This design was run with modified .lib files in place of the original ASAP7 PDK's. Gate delays, capacitances and power were changed (see the excerpt below), so these are not the results of the original ASAP7. The PDK's .lef, .gds and wire RC files are unchanged.

$ cat config.mk
export PLATFORM = asap7
export DESIGN_NAME = univ_shift_reg
export DESIGN_NICKNAME = d
export VERILOG_FILES = /design/src/rtl/usr_pkg.sv /design/src/rtl/usr_shift_unit.sv /design/src/rtl/univ_shift_reg.sv
export SDC_FILE = /design/constraint.sdc
export NUM_CORES = 1
export LEC_CHECK = 0
export BUFFER_PORTS_ARGS = -buffer_cell BUFx2_ASAP7_75t_R
export CAP_MARGIN = 0
export CORE_MARGIN = 2
export CORE_UTILIZATION = 55
export CORNER = TC
export DETAILED_ROUTE_END_ITERATION = 10
export PLACE_DENSITY = 0.83
export SETUP_SLACK_MARGIN = 10.0
export SLEW_MARGIN = 10
export SYNTH_ARGS = -nofsm -noshare
export SYNTH_HDL_FRONTEND = slang
export SYNTH_SLANG_ARGS = --single-unit
export TC_NLDM_LIB_FILES = /design/modified/asap7sc7p5t_AO_RVT_TT_nldm_211120.lib /design/modified/asap7sc7p5t_INVBUF_RVT_TT_nldm_220122.lib /design/modified/asap7sc7p5t_OA_RVT_TT_nldm_211120.lib /design/modified/asap7sc7p5t_SIMPLE_RVT_TT_nldm_211120.lib /design/modified/asap7sc7p5t_SEQ_RVT_TT_nldm_220123.lib
$ cat constraint.sdc
# times in ps, capacitances in fF
create_clock -name ck -period 510 [get_ports ck]
set_clock_uncertainty 15 [all_clocks]
set_input_delay 0 -clock ck [delete_from_list [all_inputs] [get_ports ck]]
set_output_delay 0 -clock ck [all_outputs]
set_load 1 [all_outputs]
$ cat src/rtl/usr_pkg.sv
// Shared types for the universal shift register: shift op codes and
// burst engine states.
package usr_pkg;

  typedef enum logic [2:0] {
    OP_HOLD = 3'd0,
    OP_SHL  = 3'd1,
    OP_SHR  = 3'd2,
    OP_ROL  = 3'd3,
    OP_ROR  = 3'd4,
    OP_ASR  = 3'd5
  } shift_op_e;

  typedef enum logic [1:0] {
    S_IDLE  = 2'd0,
    S_BURST = 2'd1,
    S_DONE  = 2'd2
  } usr_state_e;

endpackage

$ cat src/rtl/usr_shift_unit.sv
// Combinational shift/rotate unit shared by the single-step and burst paths.
// o_shifted flags that a real shift/rotate happened so the caller knows
// whether to capture o_out; HOLD and reserved codes leave q untouched.
module usr_shift_unit
  import usr_pkg::*;
#(
  parameter int W = 8
) (
  input  logic [W-1:0] i_q,
  input  shift_op_e    i_op,
  input  logic         i_sh_in,
  output logic [W-1:0] o_q,
  output logic         o_out,
  output logic         o_shifted
);

  // Select the next register value and the bit that falls out.
  always_comb begin
    o_q       = i_q;
    o_out     = 1'b0;
    o_shifted = 1'b0;
    case (i_op)
      OP_SHL: begin
        o_q       = {i_q[W-2:0], i_sh_in};
        o_out     = i_q[W-1];
        o_shifted = 1'b1;
      end
      OP_SHR: begin
        o_q       = {i_sh_in, i_q[W-1:1]};
        o_out     = i_q[0];
        o_shifted = 1'b1;
      end
      OP_ROL: begin
        o_q       = {i_q[W-2:0], i_q[W-1]};
        o_out     = i_q[W-1];
        o_shifted = 1'b1;
      end
      OP_ROR: begin
        o_q       = {i_q[0], i_q[W-1:1]};
        o_out     = i_q[0];
        o_shifted = 1'b1;
      end
      OP_ASR: begin
        o_q       = {i_q[W-1], i_q[W-1:1]};
        o_out     = i_q[0];
        o_shifted = 1'b1;
      end
      default: ;
    endcase
  end

endmodule

$ cat src/rtl/univ_shift_reg.sv
// Universal shift register with single-step ops and a counted burst engine.
// Optional even-parity output qPar is built when USR_PARITY_EN is defined.
//
// state   | meaning
// S_IDLE  | single-step mode, op applied every cycle, start may be accepted
// S_BURST | latched op applied each cycle until the counter expires (busy)
// S_DONE  | one-cycle done pulse; behaves like S_IDLE for new commands
module univ_shift_reg
  import usr_pkg::*;
#(
  parameter int W    = 8,
  parameter int CNTW = $clog2(W + 1)
) (
  input  logic            ck,
  input  logic            rst,
  input  logic            clr,
  input  logic            ld,
  input  logic [W-1:0]    d,
  input  logic [2:0]      op,
  input  logic            shIn,
  input  logic            start,
  input  logic [CNTW-1:0] nShift,
  output logic [W-1:0]    q,
  output logic            shOut,
  output logic            busy,
  output logic            done
`ifdef USR_PARITY_EN
  ,
  output logic            qPar
`endif
);

  usr_state_e      r_state;
  usr_state_e      w_state_d;
  logic [CNTW-1:0] r_cnt;
  logic [CNTW-1:0] w_cnt_d;
  shift_op_e       r_op;
  shift_op_e       w_op_d;
  logic [W-1:0]    r_q;
  logic [W-1:0]    w_q_d;
  logic            r_sh_out;
  logic            w_sh_out_d;

  shift_op_e       w_unit_op;
  logic [W-1:0]    w_unit_q;
  logic            w_unit_out;
  logic            w_unit_shifted;

  // During a burst the latched op drives the shifter; otherwise the live op.
  assign w_unit_op = (r_state == S_BURST) ? r_op : shift_op_e'(op);

  usr_shift_unit #(.W(W)) u_shift (
    .i_q       (r_q),
    .i_op      (w_unit_op),
    .i_sh_in   (shIn),
    .o_q       (w_unit_q),
    .o_out     (w_unit_out),
    .o_shifted (w_unit_shifted)
  );

  // Next-state and datapath decode: clr > ld > burst step > start > single step.
  always_comb begin
    w_state_d  = r_state;
    w_cnt_d    = r_cnt;
    w_op_d     = r_op;
    w_q_d      = r_q;
    w_sh_out_d = r_sh_out;
    if (clr) begin
      w_q_d      = '0;
      w_sh_out_d = 1'b0;
      w_cnt_d    = '0;
      w_state_d  = S_IDLE;
    end else if (ld) begin
      w_q_d      = d;
      w_sh_out_d = 1'b0;
      w_cnt_d    = '0;
      w_state_d  = S_IDLE;
    end else if (r_state == S_BURST) begin
      w_q_d   = w_unit_q;
      if (w_unit_shifted) w_sh_out_d = w_unit_out;
      w_cnt_d = r_cnt - CNTW'(1);
      if (r_cnt == CNTW'(1)) w_state_d = S_DONE;
    end else if (start) begin
      w_op_d    = shift_op_e'(op);
      w_cnt_d   = nShift;
      w_state_d = (nShift == '0) ? S_DONE : S_BURST;
    end else begin
      w_q_d     = w_unit_q;
      if (w_unit_shifted) w_sh_out_d = w_unit_out;
      w_state_d = S_IDLE;
    end
  end

  // FSM state register.
  always_ff @(posedge ck or posedge rst) begin
    if (rst) r_state <= S_IDLE;
    else     r_state <= w_state_d;
  end

  // Datapath registers: contents, out bit, burst counter and latched op.
  always_ff @(posedge ck or posedge rst) begin
    if (rst) begin
      r_q      <= '0;
      r_sh_out <= 1'b0;
      r_cnt    <= '0;
      r_op     <= OP_HOLD;
    end else begin
      r_q      <= w_q_d;
      r_sh_out <= w_sh_out_d;
      r_cnt    <= w_cnt_d;
      r_op     <= w_op_d;
    end
  end

`ifdef USR_PARITY_EN
  logic r_par;

  // Parity is taken from the next value so it stays aligned with q.
  always_ff @(posedge ck or posedge rst) begin
    if (rst) r_par <= 1'b0;
    else     r_par <= ^w_q_d;
  end

  assign qPar = r_par;
`endif

  assign q     = r_q;
  assign shOut = r_sh_out;
  assign busy  = (r_state == S_BURST);
  assign done  = (r_state == S_DONE);

endmodule

$ cat asap7_excerpts/config.mk
# Some lines of asap7/config.mk
# A value set with ?= is a default, which the design's own settings replace.
export DONT_USE_CELLS          = *x1p*_ASAP7* *xp*_ASAP7*
export DONT_USE_CELLS          += SDF* ICG*
export IO_PLACER_H             ?= M4
export IO_PLACER_V             ?= M5
export PLACE_DENSITY ?= 0.60
export MIN_ROUTING_LAYER       ?= M2
export MIN_CLK_ROUTING_LAYER   ?= M4
export MAX_ROUTING_LAYER       ?= M7
$ cat asap7_excerpts/tech.lef
# Some lines of asap7/lef/asap7_tech_1x_201209.lef
LAYER M1
  TYPE ROUTING ;
  DIRECTION VERTICAL ;
  PITCH 0.036 ;
  WIDTH 0.018 ;
END M1
LAYER M2
  TYPE ROUTING ;
  DIRECTION HORIZONTAL ;
  WIDTH 0.018 ;
  PITCH 0.045 0.036 ;
END M2
LAYER M3
  TYPE ROUTING ;
  DIRECTION VERTICAL ;
  PITCH 0.036 ;
  WIDTH 0.018 ;
END M3
LAYER M4
  TYPE ROUTING ;
  DIRECTION HORIZONTAL ;
  PITCH 0.048 ;
  WIDTH 0.024 ;
END M4
LAYER M5
  TYPE ROUTING ;
  DIRECTION VERTICAL ;
  PITCH 0.048 ;
  WIDTH 0.024 ;
END M5
LAYER M6
  TYPE ROUTING ;
  DIRECTION HORIZONTAL ;
  PITCH 0.064 ;
  WIDTH 0.032 ;
END M6
LAYER M7
  TYPE ROUTING ;
  DIRECTION VERTICAL ;
  PITCH 0.064 ;
  WIDTH 0.032 ;
  TYPE ROUTING ;
  DIRECTION VERTICAL ;
END M7
# Some lines of asap7/lef/asap7sc7p5t_28_R_1x_220121a.lef
SITE asap7sc7p5t
  CLASS CORE ;
  SIZE 0.054 BY 0.270 ;
END asap7sc7p5t
$ cat asap7_excerpts/setRC.tcl
# Some lines of asap7/setRC.tcl
# Resistance in kohm and capacitance in fF, per um of wire. Final timing uses extracted values instead.
set_layer_rc -layer M2 -resistance 4.62311E-02 -capacitance 1.84542E-01
set_layer_rc -layer M3 -resistance 3.63251E-02 -capacitance 1.53955E-01
set_layer_rc -layer M4 -resistance 2.03083E-02 -capacitance 1.89434E-01
set_layer_rc -layer M5 -resistance 1.93005E-02 -capacitance 1.71593E-01
set_layer_rc -layer M6 -resistance 1.18619E-02 -capacitance 1.76146E-01
set_layer_rc -layer M7 -resistance 1.25311E-02 -capacitance 1.47030E-01
set_wire_rc -signal -resistance 3.23151E-02 -capacitance 1.73323E-01
set_wire_rc -clock -resistance 5.13971E-02 -capacitance 1.44549E-01
$ cat asap7_excerpts/modified/cells.lib
/* Modified .lib (not the original ASAP7 values) */
/* Excerpt of the modified library that the flow read. Cells: for some kinds of gate, the type with
   the most instances after synthesis of run 1. It also covers part of the worst setup path after
   layout of run 1. Delay tables are given for some arcs of that path, cut to the rows and columns
   near its slews and loads. Of an arc's conditions, only those that set its delay on the path are
   kept. Further tables are examples, with their first few index points only. All files have the
   units and conditions of the first. Other cells, attributes and tables are omitted. */
/* /design/modified/asap7sc7p5t_AO_RVT_TT_nldm_211120.lib (modified) */
library (asap7sc7p5t_AO_RVT_TT_nldm_211120) {
  delay_model : table_lookup;
  capacitive_load_unit (1,ff);
  leakage_power_unit : "1pW";
  time_unit : "1ps";
  voltage_unit : "1V";
  input_threshold_pct_fall : 50;
  input_threshold_pct_rise : 50;
  nom_voltage : 0.7;
  output_threshold_pct_fall : 50;
  output_threshold_pct_rise : 50;
  slew_lower_threshold_pct_fall : 10;
  slew_lower_threshold_pct_rise : 10;
  slew_upper_threshold_pct_fall : 90;
  slew_upper_threshold_pct_rise : 90;
  lu_table_template (delay_template_7x7_x1) {
    variable_1 : input_net_transition;
    variable_2 : total_output_net_capacitance;
  }
  power_lut_template (power_template_7x7_x1) {
    variable_1 : input_transition_time;
    variable_2 : total_output_net_capacitance;
  }
  cell (AO32x1_ASAP7_75t_R) {
    area : 0.11664;
    leakage_power () {
      value : 192.696;
    }
    pin (Y) {
      direction : output;
      function : "(A1 * A2 * A3) + (B1 * B2)";
      timing () {
        related_pin : "B1";
        timing_sense : positive_unate;
        timing_type : combinational;
        when : "(A1 * A2 * !A3 * B2)";
        cell_rise (delay_template_7x7_x1) {
          index_1 ("40, 80");
          index_2 ("0.72, 1.44");
          values ( \
            "34.7307, 38.932", \
            "42.7842, 47.1338" \
          );
        }
      }
      internal_power () {
        related_pin : "B2";
        when : "(!A1 * !A2 * !A3 * B1)";
        rise_power (power_template_7x7_x1) {
          index_1 ("5, 10");
          index_2 ("0.72, 1.44, 2.88");
          values ( \
            "0.0534212, 0.0553587, 0.057355", \
            "0.0521087, 0.0540238, 0.0560706" \
          );
        }
      }
    }
    pin (A1) {
      direction : input;
      capacitance : 0.487327;
    }
    pin (A2) {
      direction : input;
      capacitance : 0.404366;
    }
    pin (A3) {
      direction : input;
      capacitance : 0.451367;
    }
    pin (B1) {
      direction : input;
      capacitance : 0.429759;
    }
    pin (B2) {
      direction : input;
      capacitance : 0.389099;
    }
  }
}
/* /design/modified/asap7sc7p5t_INVBUF_RVT_TT_nldm_220122.lib (modified) */
library (asap7sc7p5t_INVBUF_RVT_TT_nldm_211120) {
  lu_table_template (delay_template_7x7_x1) {
    variable_1 : input_net_transition;
    variable_2 : total_output_net_capacitance;
  }
  cell (BUFx3_ASAP7_75t_R) {
    area : 0.08748;
    leakage_power () {
      value : 245.563;
    }
    pin (Y) {
      direction : output;
      function : "A";
      timing () {
        related_pin : "A";
        timing_sense : positive_unate;
        timing_type : combinational;
        cell_rise (delay_template_7x7_x1) {
          index_1 ("5, 10");
          index_2 ("1.44, 2.88, 5.76");
          values ( \
            "14.5691, 16.8558, 20.8661", \
            "16.2526, 18.5279, 22.5357" \
          );
        }
      }
    }
    pin (A) {
      direction : input;
      capacitance : 0.52256;
    }
  }
  cell (INVx1_ASAP7_75t_R) {
    area : 0.04374;
    leakage_power () {
      value : 60.3674;
    }
    pin (Y) {
      direction : output;
      function : "!A";
    }
    pin (A) {
      direction : input;
      capacitance : 0.638526;
    }
  }
  cell (INVx4_ASAP7_75t_R) {
    area : 0.08748;
    pin (Y) {
      direction : output;
      function : "!A";
      timing () {
        related_pin : "A";
        timing_sense : negative_unate;
        timing_type : combinational;
        cell_fall (delay_template_7x7_x1) {
          index_1 ("80, 160");
          index_2 ("2.88, 5.76");
          values ( \
            "26.9222, 37.5653", \
            "34.7531, 49.3187" \
          );
        }
      }
    }
    pin (A) {
      direction : input;
      capacitance : 2.40654;
    }
  }
}
/* /design/modified/asap7sc7p5t_OA_RVT_TT_nldm_211120.lib (modified) */
library (asap7sc7p5t_OA_RVT_TT_nldm_211120) {
  lu_table_template (delay_template_7x7_x1) {
    variable_1 : input_net_transition;
    variable_2 : total_output_net_capacitance;
  }
  power_lut_template (power_template_7x7_x1) {
    variable_1 : input_transition_time;
    variable_2 : total_output_net_capacitance;
  }
  cell (OA211x2_ASAP7_75t_R) {
    area : 0.11664;
    pin (Y) {
      direction : output;
      function : "(A1 * B * C) + (A2 * B * C)";
      timing () {
        related_pin : "A1";
        timing_sense : positive_unate;
        timing_type : combinational;
        cell_fall (delay_template_7x7_x1) {
          index_1 ("40, 80");
          index_2 ("1.44, 2.88, 5.76");
          values ( \
            "49.8652, 54.703, 62.5481", \
            "60.0117, 65.1254, 73.2198" \
          );
        }
      }
    }
    pin (A1) {
      direction : input;
      capacitance : 0.429521;
    }
    pin (A2) {
      direction : input;
      capacitance : 0.454879;
    }
    pin (B) {
      direction : input;
      capacitance : 0.346555;
    }
    pin (C) {
      direction : input;
      capacitance : 0.35592;
    }
  }
  cell (OA21x2_ASAP7_75t_R) {
    area : 0.10206;
    leakage_power () {
      value : 268.511;
    }
    pin (Y) {
      direction : output;
      function : "(A1 * B) + (A2 * B)";
      internal_power () {
        related_pin : "B";
        when : "(!A1 * A2)";
        rise_power (power_template_7x7_x1) {
          index_1 ("5, 10");
          index_2 ("1.44, 2.88");
          values ( \
            "0.139022, 0.14574", \
            "0.136058, 0.142574" \
          );
        }
      }
    }
    pin (A1) {
      direction : input;
      capacitance : 0.488122;
    }
    pin (A2) {
      direction : input;
      capacitance : 0.514704;
    }
    pin (B) {
      direction : input;
      capacitance : 0.503936;
    }
  }
}
/* /design/modified/asap7sc7p5t_SIMPLE_RVT_TT_nldm_211120.lib (modified) */
library (asap7sc7p5t_SIMPLE_RVT_TT_nldm_211120) {
  lu_table_template (delay_template_7x7_x1) {
    variable_1 : input_net_transition;
    variable_2 : total_output_net_capacitance;
  }
  cell (AND2x2_ASAP7_75t_R) {
    area : 0.08748;
    leakage_power () {
      value : 205.207;
    }
    pin (Y) {
      direction : output;
      function : "(A * B)";
      timing () {
        related_pin : "A";
        timing_sense : positive_unate;
        timing_type : combinational;
        cell_rise (delay_template_7x7_x1) {
          index_1 ("5, 10, 20");
          index_2 ("1.44, 2.88, 5.76");
          values ( \
            "22.9573, 27.1906, 34.5455", \
            "24.3883, 28.6088, 35.9921", \
            "27.1157, 31.329, 38.6934" \
          );
        }
      }
    }
    pin (A) {
      direction : input;
      capacitance : 0.468826;
    }
    pin (B) {
      direction : input;
      capacitance : 0.510532;
    }
  }
  cell (NAND2x1_ASAP7_75t_R) {
    area : 0.08748;
    leakage_power () {
      value : 142.327;
    }
    pin (Y) {
      direction : output;
      function : "(!A) + (!B)";
    }
    pin (A) {
      direction : input;
      capacitance : 1.22783;
    }
    pin (B) {
      direction : input;
      capacitance : 1.22801;
    }
  }
  cell (NAND2x2_ASAP7_75t_R) {
    area : 0.1458;
    pin (Y) {
      direction : output;
      function : "(!A) + (!B)";
      timing () {
        related_pin : "B";
        timing_sense : negative_unate;
        timing_type : combinational;
        cell_rise (delay_template_7x7_x1) {
          index_1 ("20, 40");
          index_2 ("2.88, 5.76");
          values ( \
            "26.5633, 35.7982", \
            "35.5548, 47.2289" \
          );
        }
      }
    }
    pin (A) {
      direction : input;
      capacitance : 2.38334;
    }
    pin (B) {
      direction : input;
      capacitance : 2.529;
    }
  }
  cell (NOR2x1_ASAP7_75t_R) {
    area : 0.08748;
    leakage_power () {
      value : 133.762;
    }
    pin (Y) {
      direction : output;
      function : "(!A * !B)";
      timing () {
        related_pin : "A";
        timing_sense : negative_unate;
        timing_type : combinational;
        cell_rise (delay_template_7x7_x1) {
          index_1 ("5, 10, 20");
          index_2 ("0.72, 1.44");
          values ( \
            "13.0096, 16.9424", \
            "15.1173, 19.0811", \
            "18.4636, 22.8743" \
          );
        }
      }
    }
    pin (A) {
      direction : input;
      capacitance : 1.23167;
    }
    pin (B) {
      direction : input;
      capacitance : 1.25113;
    }
  }
  cell (OR3x1_ASAP7_75t_R) {
    area : 0.08748;
    leakage_power () {
      value : 121.507;
    }
    pin (Y) {
      direction : output;
      function : "(A) + (B) + (C)";
    }
    pin (A) {
      direction : input;
      capacitance : 0.579679;
    }
    pin (B) {
      direction : input;
      capacitance : 0.542001;
    }
    pin (C) {
      direction : input;
      capacitance : 0.542281;
    }
  }
  cell (OR3x2_ASAP7_75t_R) {
    area : 0.10206;
    pin (Y) {
      direction : output;
      function : "(A) + (B) + (C)";
      timing () {
        related_pin : "C";
        timing_sense : positive_unate;
        timing_type : combinational;
        cell_fall (delay_template_7x7_x1) {
          index_1 ("10, 20, 40, 80");
          index_2 ("1.44, 2.88, 5.76");
          values ( \
            "49.1998, 54.8386, 63.8089", \
            "51.9407, 57.5942, 66.6099", \
            "57.2306, 62.8721, 71.8665", \
            "65.4911, 71.2859, 80.5705" \
          );
        }
      }
    }
    pin (A) {
      direction : input;
      capacitance : 0.579631;
    }
    pin (B) {
      direction : input;
      capacitance : 0.54009;
    }
    pin (C) {
      direction : input;
      capacitance : 0.568861;
    }
  }
  cell (TIEHIx1_ASAP7_75t_R) {
    area : 0.04374;
    leakage_power () {
      value : 1.08727;
    }
    pin (H) {
      direction : output;
      function : "1";
    }
  }
}
/* /design/modified/asap7sc7p5t_SEQ_RVT_TT_nldm_220123.lib (modified) */
library (asap7sc7p5t_SEQ_RVT_TT_nldm_220123) {
  lu_table_template (delay_template_7x7) {
    variable_1 : input_net_transition;
    variable_2 : total_output_net_capacitance;
  }
  power_lut_template (passive_power_template_7x1) {
    variable_1 : input_transition_time;
  }
  cell (DFFASRHQNx1_ASAP7_75t_R) {
    area : 0.37908;
    leakage_power () {
      value : 629.05;
    }
    pin (QN) {
      direction : output;
      function : "IQN";
      timing () {
        related_pin : "CLK";
        timing_sense : non_unate;
        timing_type : rising_edge;
        cell_rise (delay_template_7x7) {
          index_1 ("10, 20, 40");
          index_2 ("5.76, 11.52, 23.04");
          values ( \
            "82.4552, 107.219, 154.142", \
            "85.8809, 110.666, 157.43", \
            "91.5706, 116.331, 163.255" \
          );
        }
      }
    }
    pin (CLK) {
      direction : input;
      capacitance : 0.379577;
      internal_power () {
        when : "(!D * !RESETN * !SETN * !QN)";
        rise_power (passive_power_template_7x1) {
          index_1 ("5, 10, 20");
          values ( \
            "0.205601, 0.203363, 0.199606" \
          );
        }
      }
    }
    pin (D) {
      direction : input;
      capacitance : 0.460577;
    }
    pin (RESETN) {
      direction : input;
      capacitance : 0.606628;
    }
    pin (SETN) {
      direction : input;
      capacitance : 0.885149;
    }
    ff (IQN,IQNN) {
      clear : "!SETN";
      clocked_on : "CLK";
      next_state : "!D";
      preset : "!RESETN";
    }
  }
}
(results with the modified .lib)
# Yosys cells after proc, flatten, opt, wreduce, memory -nomap -nowiden
# Cells that the tools add are included.
[word_totals]
register_bits = 18
in_bits = 21
output_inout_bits = 11
wordCells = 48
[op_classes]
add_sub_neg = 1
eq_ne = 10
n_mux = 23
n_bitwise = 3
n_reduce_logical = 6
[op_table]
columns = ["cell", "n"]
rows = [
  ["case mux 8 bit (5 select lines)", 1],
  ["two-way mux 8 bit", 4],
  ["two-way mux 4 bit", 4],
  ["two-way mux 2 bit", 6],
  ["!= test 4 x 3 -> 1 bit, second input constant", 2],
  ["== test 3 x 2 -> 1 bit, second input constant", 2],
  ["== test 3 bit, second input constant", 2],
  ["two-way mux 1 bit", 6],
  ["OR reduction 5 bit", 1],
  ["== test 4 x 1 -> 1 bit, second input constant", 1],
  ["logical NOT 4 bit", 1],
  ["AND reduction 4 bit", 1],
  ["nonzero test 4 bit", 1],
  ["subtractor 4 x 1 -> 4 bit, second input constant", 1],
  ["== test 3 x 1 -> 1 bit, second input constant", 1],
  ["two-way mux 3 bit", 1],
  ["NOT 1 bit", 3],
  ["OR reduction 3 bit", 1],
  ["== test 2 x 1 -> 1 bit, second input constant", 1],
  ["== test 2 bit, second input constant", 1],
  ["case mux 1 bit (2 select lines)", 1],
  ["OR reduction 2 bit", 1],
]

# Depth between registers and ports, before layout
# Gate-level depths: netlist of run 1.
[depth]
ltp_word = 10
depth_mapped = 9
mapped_depth_nobuf = 6

# By module
# A second synthesis of run 1 with hierarchy kept.
[hier_totals]
hier_cells = 186
hier_area_um2 = 22.409
[modules_own_cells]
columns = ["mod", "instances", "cells_per_inst", "area_each_um2", "seq_area_each_um2"]
rows = [
  ["univ_shift_reg", 1, 121, 15.878, 6.823],
  ["usr_shift_unit", 1, 65, 6.532, 0.000],
]

# Worst setup path after synthesis of run 1
# No wires, ideal clock.
[synth_path]
path_kind = "register to register"
startpoint = "reg r_state[1]"
endpoint = "reg r_q[0] (netlist: q[0])"
setup_ps = 18.7
arrival_time_ps = 341.9
t_required_ps = 476.3
path_slack_ps = 134.4
stages_incl_launch_ff = 8
path_buffers = 1
period_less_slack_ps = 375.6
cell_sequence = "DFFASRHQNx1 -> INVx4 -> OA211x2 -> OR4x1 -> OR3x2 -> NAND2x2 -> AO32x1 -> BUFx3"
[synth_between]
elab_chain_len = 8
elab_cells_between_ends = 13
classes_between = "eq/ne (7); mux (6)"
[synth_rtl]
columns = ["element", "line_no", "rtl"]
rows = [
  ["start, declared", "univ_shift_reg.sv:33", "usr_state_e r_state;"],
  ["start signal, assigned", "univ_shift_reg.sv:97", "else r_state <= w_state_d;"],
  ["== test 2 x 1 -> 1 bit (*)", "univ_shift_reg.sv:50, univ_shift_reg.sv:78", ""],
  ["two-way mux 3 bit", "univ_shift_reg.sv:50", "assign w_unit_op = (r_state == S_BURST) ? r_op : shift_op_e'(op);"],
  ["== test 3 bit (tied with other cells)", "usr_shift_unit.sv:22", "case (i_op)"],
  ["case mux 8 bit (5 select lines)", "usr_shift_unit.sv:22", ""],
  ["two-way mux 8 bit", "univ_shift_reg.sv:83", "end else if (start) begin"],
  ["two-way mux 8 bit", "univ_shift_reg.sv:78", "end else if (r_state == S_BURST) begin"],
  ["two-way mux 8 bit", "univ_shift_reg.sv:73", "end else if (ld) begin"],
  ["two-way mux 8 bit", "univ_shift_reg.sv:68", "if (clr) begin"],
  ["end signal, assigned", "univ_shift_reg.sv:108", "r_q <= w_q_d;"],
  ["end, declared", "univ_shift_reg.sv:39", "logic [W-1:0] r_q;"],
]
# Mark *: on every way between the ends. The rest lies on a longest branch, timed or not. The select of a mux whose other input is x is not followed.
# A chain may end at the register's enable or synchronous reset.

# Worst setup path in the final report of run 1
# Ends and elaborated chain as after synthesis.

# Cells and area after synthesis of run 1, for the excerpt's cell types
[synth_cells_by_type]
columns = ["cell_type", "n", "area_um2"]
rows = [
  ["DFFASRHQNx1", 18, 6.823],
  ["INVx1", 18, 0.787],
  ["OA21x2", 14, 1.429],
  ["AO32x1", 13, 1.516],
  ["NAND2x1", 8, 0.700],
  ["BUFx3", 7, 0.612],
  ["OA211x2", 6, 0.700],
  ["AND2x2", 6, 0.525],
  ["OR3x1", 5, 0.437],
  ["NOR2x1", 4, 0.350],
  ["NAND2x2", 2, 0.292],
  ["OR3x2", 1, 0.102],
  ["INVx4", 1, 0.087],
  ["TIEHIx1", 1, 0.044],
  ["other types (24)", 58, 6.576],
  ["all cells", 162, 20.981],
]

# Cell delays on the worst setup path of the routed design of run 1
# Loads are pin plus wire capacitance. Wire resistance can move a delay away from a plain table lookup.
[layout_path_start]
path_kind = "register to register"
launch_clock_arrival_ps = 40.7
[layout_path_arcs]
columns = ["cell_type", "pins", "edges", "input_wire_delay_ps", "in_slew_ps", "fanout", "output_load_fF", "arc_delay_ps", "t_out_ps"]
rows = [
  ["DFFASRHQNx1", "CLK to QN", "rise to rise", 0.0, 28.6, 12, 10.24, 107.0, 147.8],
  ["INVx4", "A to Y", "rise to fall", 1.1, 107.5, 8, 4.60, 36.6, 185.5],
  ["OA211x2", "A1 to Y", "fall to fall", 0.3, 46.9, 3, 2.56, 55.4, 241.1],
  ["OR4x1", "B to Y", "fall to fall", 0.1, 24.1, 2, 1.69, 59.4, 300.5],
  ["OR3x2", "C to Y", "fall to fall", 0.1, 28.7, 2, 3.25, 60.9, 361.5],
  ["NAND2x2", "B to Y", "fall to rise", 0.4, 29.0, 8, 4.99, 38.0, 399.9],
  ["AO32x1", "B1 to Y", "rise to rise", 0.4, 69.4, 1, 0.63, 40.1, 440.3],
]
[layout_path_end]
arrival_time_ps = 440.4
t_required_ps = 518.9
path_slack_ps = 78.5

(results with the modified .lib)
==> flow_metrics.py, run 1 <==
metrics = {
    "status": {
        "status": "finished, final reports clean",
    },
    "floorplan": {
        "die_width_um": 10.2,
        "ios": 32,
        "rows": 22,
        "die_area_sq_um": 104,
        "core_area_sq_um": 36.2,
        "fp.dieH_um": 10.2,
        "initial_core_util_pct": 57.9,
    },
    "route": {
        "antenna_left": 0,
        "top_layer": "M5",
        "dr.pass1.iters": 4,
        "via_per_inst": 6.83,
        "wl_m3_um": 240,
        "wl_per_cell_um": 1.79,
        "num_vias": 1797,
        "drc": 0,
        "drt-m2-wl_um": 161,
        "drtIter0Drc": 53,
        "m4WireLength_um": 49,
        "routed_wl_um": 472,
    },
    "setup_path": {
        "critPathBufInv": 1,
        "cpPeakStageDelay_ps": 107,
        "crit_slowest_cell": "DFFASRHQNx1",
        "r2r_slack_ps": 79,
        "cp.required_ps": 519,
        "worstSetupPathType": "reg2reg",
        "critPathArrivalTime_ps": 440,
        "worstPathMaxFanout": 12,
        "path_delay_family": "simple AND/OR/NAND/NOR gates",
        "worstSetupStartpointType": "register",
        "endpoint_kind": "register",
        "worstPathCellList": "INVx4 -> OA211x2 -> OR4x1 -> OR3x2 -> NAND2x2 -> AO32x1",
    },
    "placement": {
        "pre_cts_ws_ps": 81.9,
        "hpwl_um": 364,
        "io_buffers": 31,
        "place_congestion": 0.526,
        "dpl-instance-area_sq_um": 23.7,
    },
    "sta": {
        "tns_ps": 0,
        "tightest_slew_ps": 219,
        "fmaxAchievable_mhz": 2320,
        "finalMaxSlewViolations": 0,
        "rsz0062_at_grt": "no",
        "finalCritPeriodShare_pct": 84.6,
        "max-slew-margin-rel_pct": 31.6,
        "final.setup.worst_slack_ps": 78.5,
        "setup_viol": 0,
        "period_needed_ps": 431,
        "hold_viol": 0,
    },
    "clock_tree": {
        "cts_resized": 0,
        "numCtsBuffers": 3,
        "clk_latency_ps": 41,
        "path_clk_slew_ps": 29,
        "clockBufferDepth": 2,
        "clkSinkCount": 18,
        "cts-htree-levels": 1,
        "cts_tree": "done",
        "cts_setup_buffers": 0,
        "ctsRootBufferMaster": "BUFx2",
    },
    "cells_and_area": {
        "diodes": 0,
        "area_growth_pct": 21.6,
        "layout-drive-gt1-share_pct": 50.7,
        "final_core_util_pct": 70.4,
        "nets": 241,
        "final_area_sq_um": 25.5,
    },
    "synthesis": {
        "ys_types": 38,
        "synthTopCellsByCount": "18 x DFFASRHQNx1, 18 x INVx1, 14 x OA21x2",
        "synth_area_leader_cell": "DFFASRHQNx1",
        "ys_warn_count": 1,
        "synth_top_cell_area_share_pct": 32.5,
        "yosys_register_bits": 18,
        "synth.area.top_cells": "DFFASRHQNx1 33%, AO32x1 7.2%, OA21x2 6.8%",
        "syn_area_per_cell_sq_um": 0.130,
        "async_reset_ff_share_pct": 100,
        "synth_cells": 162,
        "synth_area_sq_um": 21.0,
        "seq_area_frac_synth_pct": 32.5,
        "synth-main-ff-cell": "DFFASRHQNx1",
    },
    "global_routing": {
        "grt_pass1_wl_um": 738,
        "overflow": 0,
        "grt_pass1_vias": 1639,
        "track_usage_pct": 5.43,
        "grt_max_degree": 19,
    },
    "power": {
        "power.total_mw": 0.0927,
        "leakagePower_nw": 27.4,
        "vdd_drop_max_uv": 1340,
        "p_per_area_nw_per_um2": 3630,
    },
    "run": {
        "cap_violations": 0,
    },
    "worst_hold_path": {
        "hp-class": "in2reg",
    },
}
## final cells by class
cell class | count | area [sq um]
Clock buffer | 4 | 0.394
Fill cell | 192 | 10.7
Inverter | 24 | 1.25
Multi-Input combinational cell | 104 | 11.3
Sequential cell | 18 | 6.82
Tap cell | 44 | 1.28
Tie cell | 18 | 0.787
Timing Repair Buffer | 51 | 3.72
## placed cells by master, fill, tap and decap left out, drive strengths merged, types with 2 or more instances in the layout
cell type	n
TIEHI	18
AND2	6
NOR2	4
OR4	6
AND4	6
AO32	13
OAI21	2
NAND2	10
OA211	6
OA21	14
OR2	3
AND3	3
AO21	11
INV	24
OA22	6
OR3	7
AO22	2
BUF	55
DFFASRHQN	18
## metrics by stage
step / hold slack, ps / std cells
3_3_place_gp: 19.8 / 239
6_report: 1.55 / 263
4_1_cts: 2.08 / 263
5_1_grt: 1.26 / 263
2_1_floorplan: 0.227 / 179
3_5_place_dp: 19.8 / 239
## what timing repair did
| item | CTS | global route |
|---|---|---|
| endpoints found under the setup margin | 0 | 0 |
| hold buffers | 20 | 0 |
| hold endpoints to repair | 33 | 0 |
## sequential cells by signal, summed over array words and instances, names as in the netlist
name,cells
r_state,2
r_op,3
q,8
r_cnt,4
shOut,1
## cells by family after synthesis
group | share of synthesized area [%]
AOI/OAI and AO/OA | 32.6
other | 0.208
and+or+nand+nor | 21.1
buffers and inverters | 13.6
DFF | 32.5
## layer usage
layer / up-vias / GRT usage, %
M2: 942 / 11.3
M7: - / 0
M4: 26 / 1.76
M5: 0 / 1.40
M1: 679 / -
M6: 0 / 0
M3: 150 / 11.7
## path summary, 6_finish.rpt
path	cells past startpoint	startpoint	endpoint
max	6	r_state[1]	q[0]
min	4	op[0]	r_op[0]
max reg2reg	6	r_state[1]	q[0]
min reg2reg	2	shOut	shOut
max in group asynchronous	3	rst	q[6]
min in group asynchronous	3	rst	q[3]
## where the power goes
part,leakage (nW),switching (mW),internal (mW),total (mW)
registers,6.25,0.00350,0.0271,0.0306
clock network,0.532,0.0120,0.0124,0.0243
logic,20.7,0.0202,0.0176,0.0378
## worst min-delay path: stages
cell and delay, ps:
BUFx2 14, BUFx2 18, BUFx2 17, OA21x2 27
(Power assumes the default switching activity.)
==> run 2, diff against run 1 <==
--- a/config.mk
+++ b/config.mk
@@ -8,10 +8,10 @@
 export BUFFER_PORTS_ARGS = -buffer_cell BUFx2_ASAP7_75t_R
 export CAP_MARGIN = 0
 export CORE_MARGIN = 2
-export CORE_UTILIZATION = 55
+export CORE_UTILIZATION = 50
 export CORNER = TC
 export DETAILED_ROUTE_END_ITERATION = 10
-export PLACE_DENSITY = 0.83
+export PLACE_DENSITY = 0.8
 export SETUP_SLACK_MARGIN = 10.0
 export SLEW_MARGIN = 10
 export SYNTH_ARGS = -nofsm -noshare
==> constraint.sdc (replaced) <==
# times in ps, capacitances in fF
create_clock -name ck -period 382 [get_ports ck]
set_clock_uncertainty 15 [all_clocks]
set_input_delay 0 -clock ck [delete_from_list [all_inputs] [get_ports ck]]
set_output_delay 0 -clock ck [all_outputs]
set_load 1 [all_outputs]
(results with the modified .lib)
==> run 2 against run 1 <==
  * Final area grew 3.3%
  * Die area grew 6.0%
  * Maximum frequency grew 17%
  * Combinational power grew 37%
  * Global-route usage shrank 0.21 points
  * Utilization shrank 3.8 points
  * Via count shrank 1.8%
  * Largest cell class unchanged
  * Highest routed layer unchanged
==> flow_metrics.py, run 2 (synthesis results as in run 1) <==
metrics = {
    "setup_path": {
        "crit_start": "r_state[1]",
        "regToRegEndpoint": "q[1]",
        "r2r_slack_ps": 13,
        "worstPathMaxFanout": 8,
        "worstSetupStartpointType": "register",
        "r2r-start": "r_state[1]",
        "cp.required_ps": 391,
        "endpoint_kind": "register",
        "reg2reg_depth": 7,
        "critPathArrivalTime_ps": 378,
        "worstSetupPathType": "reg2reg",
    },
    "floorplan": {
        "ios": 32,
        "fp.dieH_um": 10.5,
        "rows": 23,
        "die_area_sq_um": 110,
        "core_area_sq_um": 39.6,
        "die_width_um": 10.5,
        "initial_core_util_pct": 53.0,
    },
    "power": {
        "p_seq_share_pct": 32.6,
        "vdd_drop_max_uv": 2210,
        "p_int_mw": 0.0770,
        "leakagePower_nw": 29.3,
        "switching_share_pct": 37.6,
        "pwr-share-comb_pct": 41.8,
        "p_switching_mw": 0.0464,
        "p_per_area_nw_per_um2": 4690,
        "power.total_mw": 0.124,
        "power.share.clock_pct": 25.6,
    },
    "worst_hold_path": {
        "hp-start": "op[0]",
        "worstHoldPathCells": 4,
        "holdPathEnd": "r_op[0]",
        "hp-class": "in2reg",
    },
    "clock_tree": {
        "clkSinkCount": 18,
        "numCtsBuffers": 3,
        "clockBufferDepth": 2,
        "cts_tree": "done",
        "ctsRootBufferMaster": "BUFx2",
        "clk_latency_ps": 41,
        "cts-htree-levels": 1,
        "path_clk_slew_ps": 26,
    },
    "sta": {
        "hold_viol": 0,
        "fmaxAchievable_mhz": 2710,
        "tightest_slew_ps": 216,
        "finalCritPeriodShare_pct": 96.7,
        "tns_ps": 0,
        "max-slew-margin-rel_pct": 32.3,
        "rsz0062_at_grt": "yes",
        "setup_viol": 0,
        "period_needed_ps": 369,
        "finalMaxSlewViolations": 0,
        "whs_ps": 3.41,
    },
    "route": {
        "wl_per_cell_um": 1.71,
        "antenna_left": 0,
        "num_vias": 1765,
        "drtIter0Drc": 60,
        "dr.pass1.iters": 2,
        "routed_wl_um": 469,
        "via_per_inst": 6.44,
        "drc": 0,
    },
    "placement": {
        "io_buffers": 31,
        "place_inst": 245,
        "hpwl_um": 359,
        "place_congestion": 0.524,
    },
    "global_routing": {
        "grt_pass1_vias": 1643,
        "overflow": 0,
        "track_usage_pct": 5.22,
        "grt_pass1_wl_um": 761,
        "grt_max_degree": 19,
    },
    "cells_and_area": {
        "nFillCells": 210,
        "final_cell_mix": "55 x BUFx2, 18 x INVx1, 18 x DFFASRHQNx1, 18 x TIEHIx1, 14 x OA21x2",
        "layout-drive-gt1-share_pct": 53.1,
        "diodes": 0,
        "final_common_cell": "BUFx2",
        "finalNonFillerCells": 274,
        "area_growth_pct": 25.6,
        "largest_register_ffs": 8,
        "nets": 250,
    },
    "status": {
        "status": "finished, final reports clean",
    },
    "run": {
        "cap_violations": 0,
    },
}
-- run 2: worst max-delay path by stage --
stage,endpoint,slack [ps],cells after the start
finish,q[1],13,7
global route,q[1],4,7
CTS,q[1],12,7
detailed placement,q[1],9,6
global placement,q[6],15,6
floorplan,q[1],9,7
-- run 2: repair_timing --
| action | 4_1_cts | 5_1_grt |
|---|---|---|
| pin swaps | 4 | 2 |
| endpoints found under the setup margin | 2 | 8 |
| hold buffers | 21 | 0 |
| gates resized for setup | 0 | 1 |
| setup buffers | 2 | 2 |
| endpoints found under the hold margin | 33 | 0 |
-- run 2: stage by stage --
| step | cell area (sq um) | setup WS, ps | util, % |
|---|---|---|---|
| after floorplan | 21.7 | 9.22 | - |
| after global placement | 24.1 | 14.9 | 60.8 |
| after detailed placement | 24.1 | 9.45 | 60.8 |
| after CTS | 26.2 | 12.3 | 66.1 |
| after global routing | 26.4 | 4.11 | 66.6 |
| final | 26.4 | 12.7 | 66.6 |
-- run 2: power groups by stage --
stage	clock network, mW	registers [mW]	logic (mW)
finish	0.0316	0.0403	0.0516
global route	0.0342	0.0407	0.0545
CTS	0.0326	0.0403	0.0514
detailed placement	0	0.0413	0.0475
global placement	0	0.0411	0.0469
floorplan	0	0.0408	0.0412
-- run 2: area by class of cell --
class / count / area, sq um / share of cell area (%)
multi-input combinational: 104 / 11.3 / 42.8
timing repair buffer: 60 / 4.49 / 17.0
clock buffer: 4 / 0.394 / 1.49
sequential: 18 / 6.82 / 25.9
tie: 18 / 0.787 / 2.99
tap: 46 / 1.34 / 5.09
inverter: 24 / 1.25 / 4.76
-- run 2: worst max-delay path, cell delays in order (launching register included) --
cell,delay [ps]
DFFASRHQNx1,74
INVx4,26
BUFx3,23
OR3x1,34
OA211x2,52
OR3x2,59
NAND2x2,36
AO32x1,32
-- run 2: routing by layer --
metal / wire [um] / GRT usage [%] / part of all wire [%] / vias up
M7: 0 / 0 / 0 / -
M6: 0 / 0 / 0 / 0
M5: 13 / 1.46 / 2.8 / 0
M4: 49 / 1.68 / 10 / 18
M3: 235 / 11.0 / 50 / 122
M2: 170 / 11.1 / 36 / 928
M1: - / - / - / 697
==> run 3, diff against run 2 <==
--- a/config.mk
+++ b/config.mk
@@ -8,10 +8,11 @@
 export BUFFER_PORTS_ARGS = -buffer_cell BUFx2_ASAP7_75t_R
 export CAP_MARGIN = 0
 export CORE_MARGIN = 2
-export CORE_UTILIZATION = 50
+export CORE_UTILIZATION = 55
 export CORNER = TC
 export DETAILED_ROUTE_END_ITERATION = 10
-export PLACE_DENSITY = 0.8
+export PLACE_DENSITY = 0.83
+export RECOVER_POWER = 50
 export SETUP_SLACK_MARGIN = 10.0
 export SLEW_MARGIN = 10
 export SYNTH_ARGS = -nofsm -noshare
==> constraint.sdc (replaced) <==
# times in ps, capacitances in fF
create_clock -name ck -period 480 [get_ports ck]
set_clock_uncertainty 15 [all_clocks]
set_input_delay 0 -clock ck [delete_from_list [all_inputs] [get_ports ck]]
set_output_delay 0 -clock ck [all_outputs]
set_load 1 [all_outputs]
(results with the modified .lib)
==> run 3 against run 2 <==
  * Final area down 2.4%
  * Total power down 20%
  * Maximum frequency down 9.1%
  * Largest cell class unchanged
  * Highest routed layer unchanged
==> flow_metrics.py, run 3 (synthesis results as in run 1) <==
metrics = {
    "status": {
        "status": "finished, final reports clean",
    },
    "setup_path": {
        "cp.required_ps": 488,
        "crit_start": "r_state[0]",
        "worstPathMaxFanout": 11,
        "r2r_slack_ps": 74,
        "endpoint_kind": "register",
        "reg2reg_depth": 6,
        "worstSetupPathType": "reg2reg",
        "cpPeakStageDelay_ps": 97,
        "r2r-start": "r_state[0]",
        "worstSetupStartpointType": "register",
        "crit_slowest_cell": "DFFASRHQNx1",
        "worstPathCellList": "INVx5 -> AND4x2 -> OR4x1 -> OR3x2 -> NAND2x2 -> AO32x1",
        "critPathArrivalTime_ps": 415,
    },
    "placement": {
        "io_buffers": 31,
        "hpwl_um": 354,
        "place_congestion": 0.510,
    },
    "cells_and_area": {
        "nets": 244,
        "final_common_cell": "BUFx2",
        "ff_latch_area_sq_um": 6.82,
        "final_cell_mix": "56 x BUFx2, 19 x INVx1, 18 x DFFASRHQNx1, 18 x TIEHIx1, 14 x OA21x2",
        "diodes": 0,
        "layout-drive-gt1-share_pct": 50.9,
        "largest_register_ffs": 8,
        "area_growth_pct": 22.7,
        "nFillCells": 194,
        "multi_input_area_sq_um": 11.3,
    },
    "power": {
        "leakagePower_nw": 27.8,
        "power.share.clock_pct": 26.1,
        "p_per_area_nw_per_um2": 3830,
        "p_int_mw": 0.0608,
        "p_seq_share_pct": 33.0,
        "switching_share_pct": 38.3,
        "p_switching_mw": 0.0377,
        "vdd_drop_max_uv": 1360,
        "pwr-share-comb_pct": 41.0,
    },
    "sta": {
        "rsz0062_at_grt": "no",
        "tightest_slew_ps": 217,
        "whs_ps": 3.95,
        "finalCritPeriodShare_pct": 84.7,
        "tns_ps": 0,
        "fmaxAchievable_mhz": 2460,
        "max-slew-margin-rel_pct": 32.1,
        "hold_viol": 0,
        "finalMaxSlewViolations": 0,
        "setup_viol": 0,
        "period_needed_ps": 406,
    },
    "clock_tree": {
        "clkSinkCount": 18,
        "numCtsBuffers": 3,
        "cts_tree": "done",
        "cts_setup_buffers": 0,
        "cts-htree-levels": 1,
        "clockBufferDepth": 2,
        "path_clk_slew_ps": 28,
        "ctsRootBufferMaster": "BUFx2",
        "clk_latency_ps": 41,
    },
    "route": {
        "drc": 0,
        "drtIter0Drc": 32,
        "via_per_inst": 6.78,
        "num_vias": 1803,
        "antenna_left": 0,
        "routed_wl_um": 472,
        "wl_per_cell_um": 1.77,
        "dr.pass1.iters": 3,
    },
    "run": {
        "cap_violations": 0,
    },
    "worst_hold_path": {
        "hp-class": "in2reg",
        "hp-start": "nShift[3]",
        "worstHoldPathCells": 4,
    },
    "floorplan": {
        "die_area_sq_um": 104,
        "fp.dieH_um": 10.2,
        "die_width_um": 10.2,
        "initial_core_util_pct": 57.9,
        "rows": 22,
        "ios": 32,
        "core_area_sq_um": 36.2,
    },
    "global_routing": {
        "grt_max_degree": 19,
        "track_usage_pct": 5.57,
        "overflow": 0,
        "grt_pass1_wl_um": 752,
        "grt_pass1_vias": 1608,
    },
}
run 3: stage by stage:
step           power [mW]  util, %  cell area (sq um)  worst slack (ps)  std cells
2_1_floorplan      0.0653        -               21.7               104        179
3_3_place_gp       0.0698     65.5               23.8              88.2        240
3_5_place_dp       0.0703     65.5               23.8              81.8        240
4_1_cts            0.0987     70.6               25.6              81.1        264
5_1_grt             0.103     71.0               25.7              65.6        266
6_report           0.0986     71.0               25.7              73.6        266
run 3: critical path: cells and delay by family (launching register included):
kind            cells  cell delay [ps]
compound gates      1               41
buf+inv             1               39
flops               1               97
simple gates        4              195
run 3: timing repair:
item	CTS	global route
endpoints found under the hold margin	26	2
gates resized for setup	0	0
hold buffers	20	2
run 3: per-layer routing:
layer  global-route usage (%)  routed length (um)  vias up
M7                          0                   0        -
M6                          0                   0        0
M5                       2.02                  24        0
M4                       1.60                  51       22
M3                       11.2                 231      126
M2                       12.3                 165      970
M1                          -                   -      685
run 3: final cells by class:
| cell class | count | share of cell area [%] |
|---|---|---|
| repair buffers | 54 | 15.4 |
| flip-flops and latches | 18 | 26.5 |
| multi-input cells | 104 | 43.7 |
| tie cells | 18 | 3.06 |
| clock buffers | 4 | 1.53 |
| well taps | 44 | 4.99 |
| inverters | 24 | 4.82 |
run 3: power groups by stage:
| stage | registers (mW) | clock network (mW) | logic [mW] |
|---|---|---|---|
| 3_3_place_gp | 0.0332 | 0 | 0.0366 |
| 5_1_grt | 0.0328 | 0.0277 | 0.0424 |
| 2_1_floorplan | 0.0325 | 0 | 0.0328 |
| 3_5_place_dp | 0.0333 | 0 | 0.0371 |
| 6_report | 0.0325 | 0.0257 | 0.0404 |
| 4_1_cts | 0.0325 | 0.0263 | 0.0398 |
run 3: path summary, 6_finish.rpt:
path | end
min reg2reg | shOut
min | r_cnt[3]
max | q[2]
max reg2reg | q[2]
min in group asynchronous | q[3]
max in group asynchronous | r_op[0]
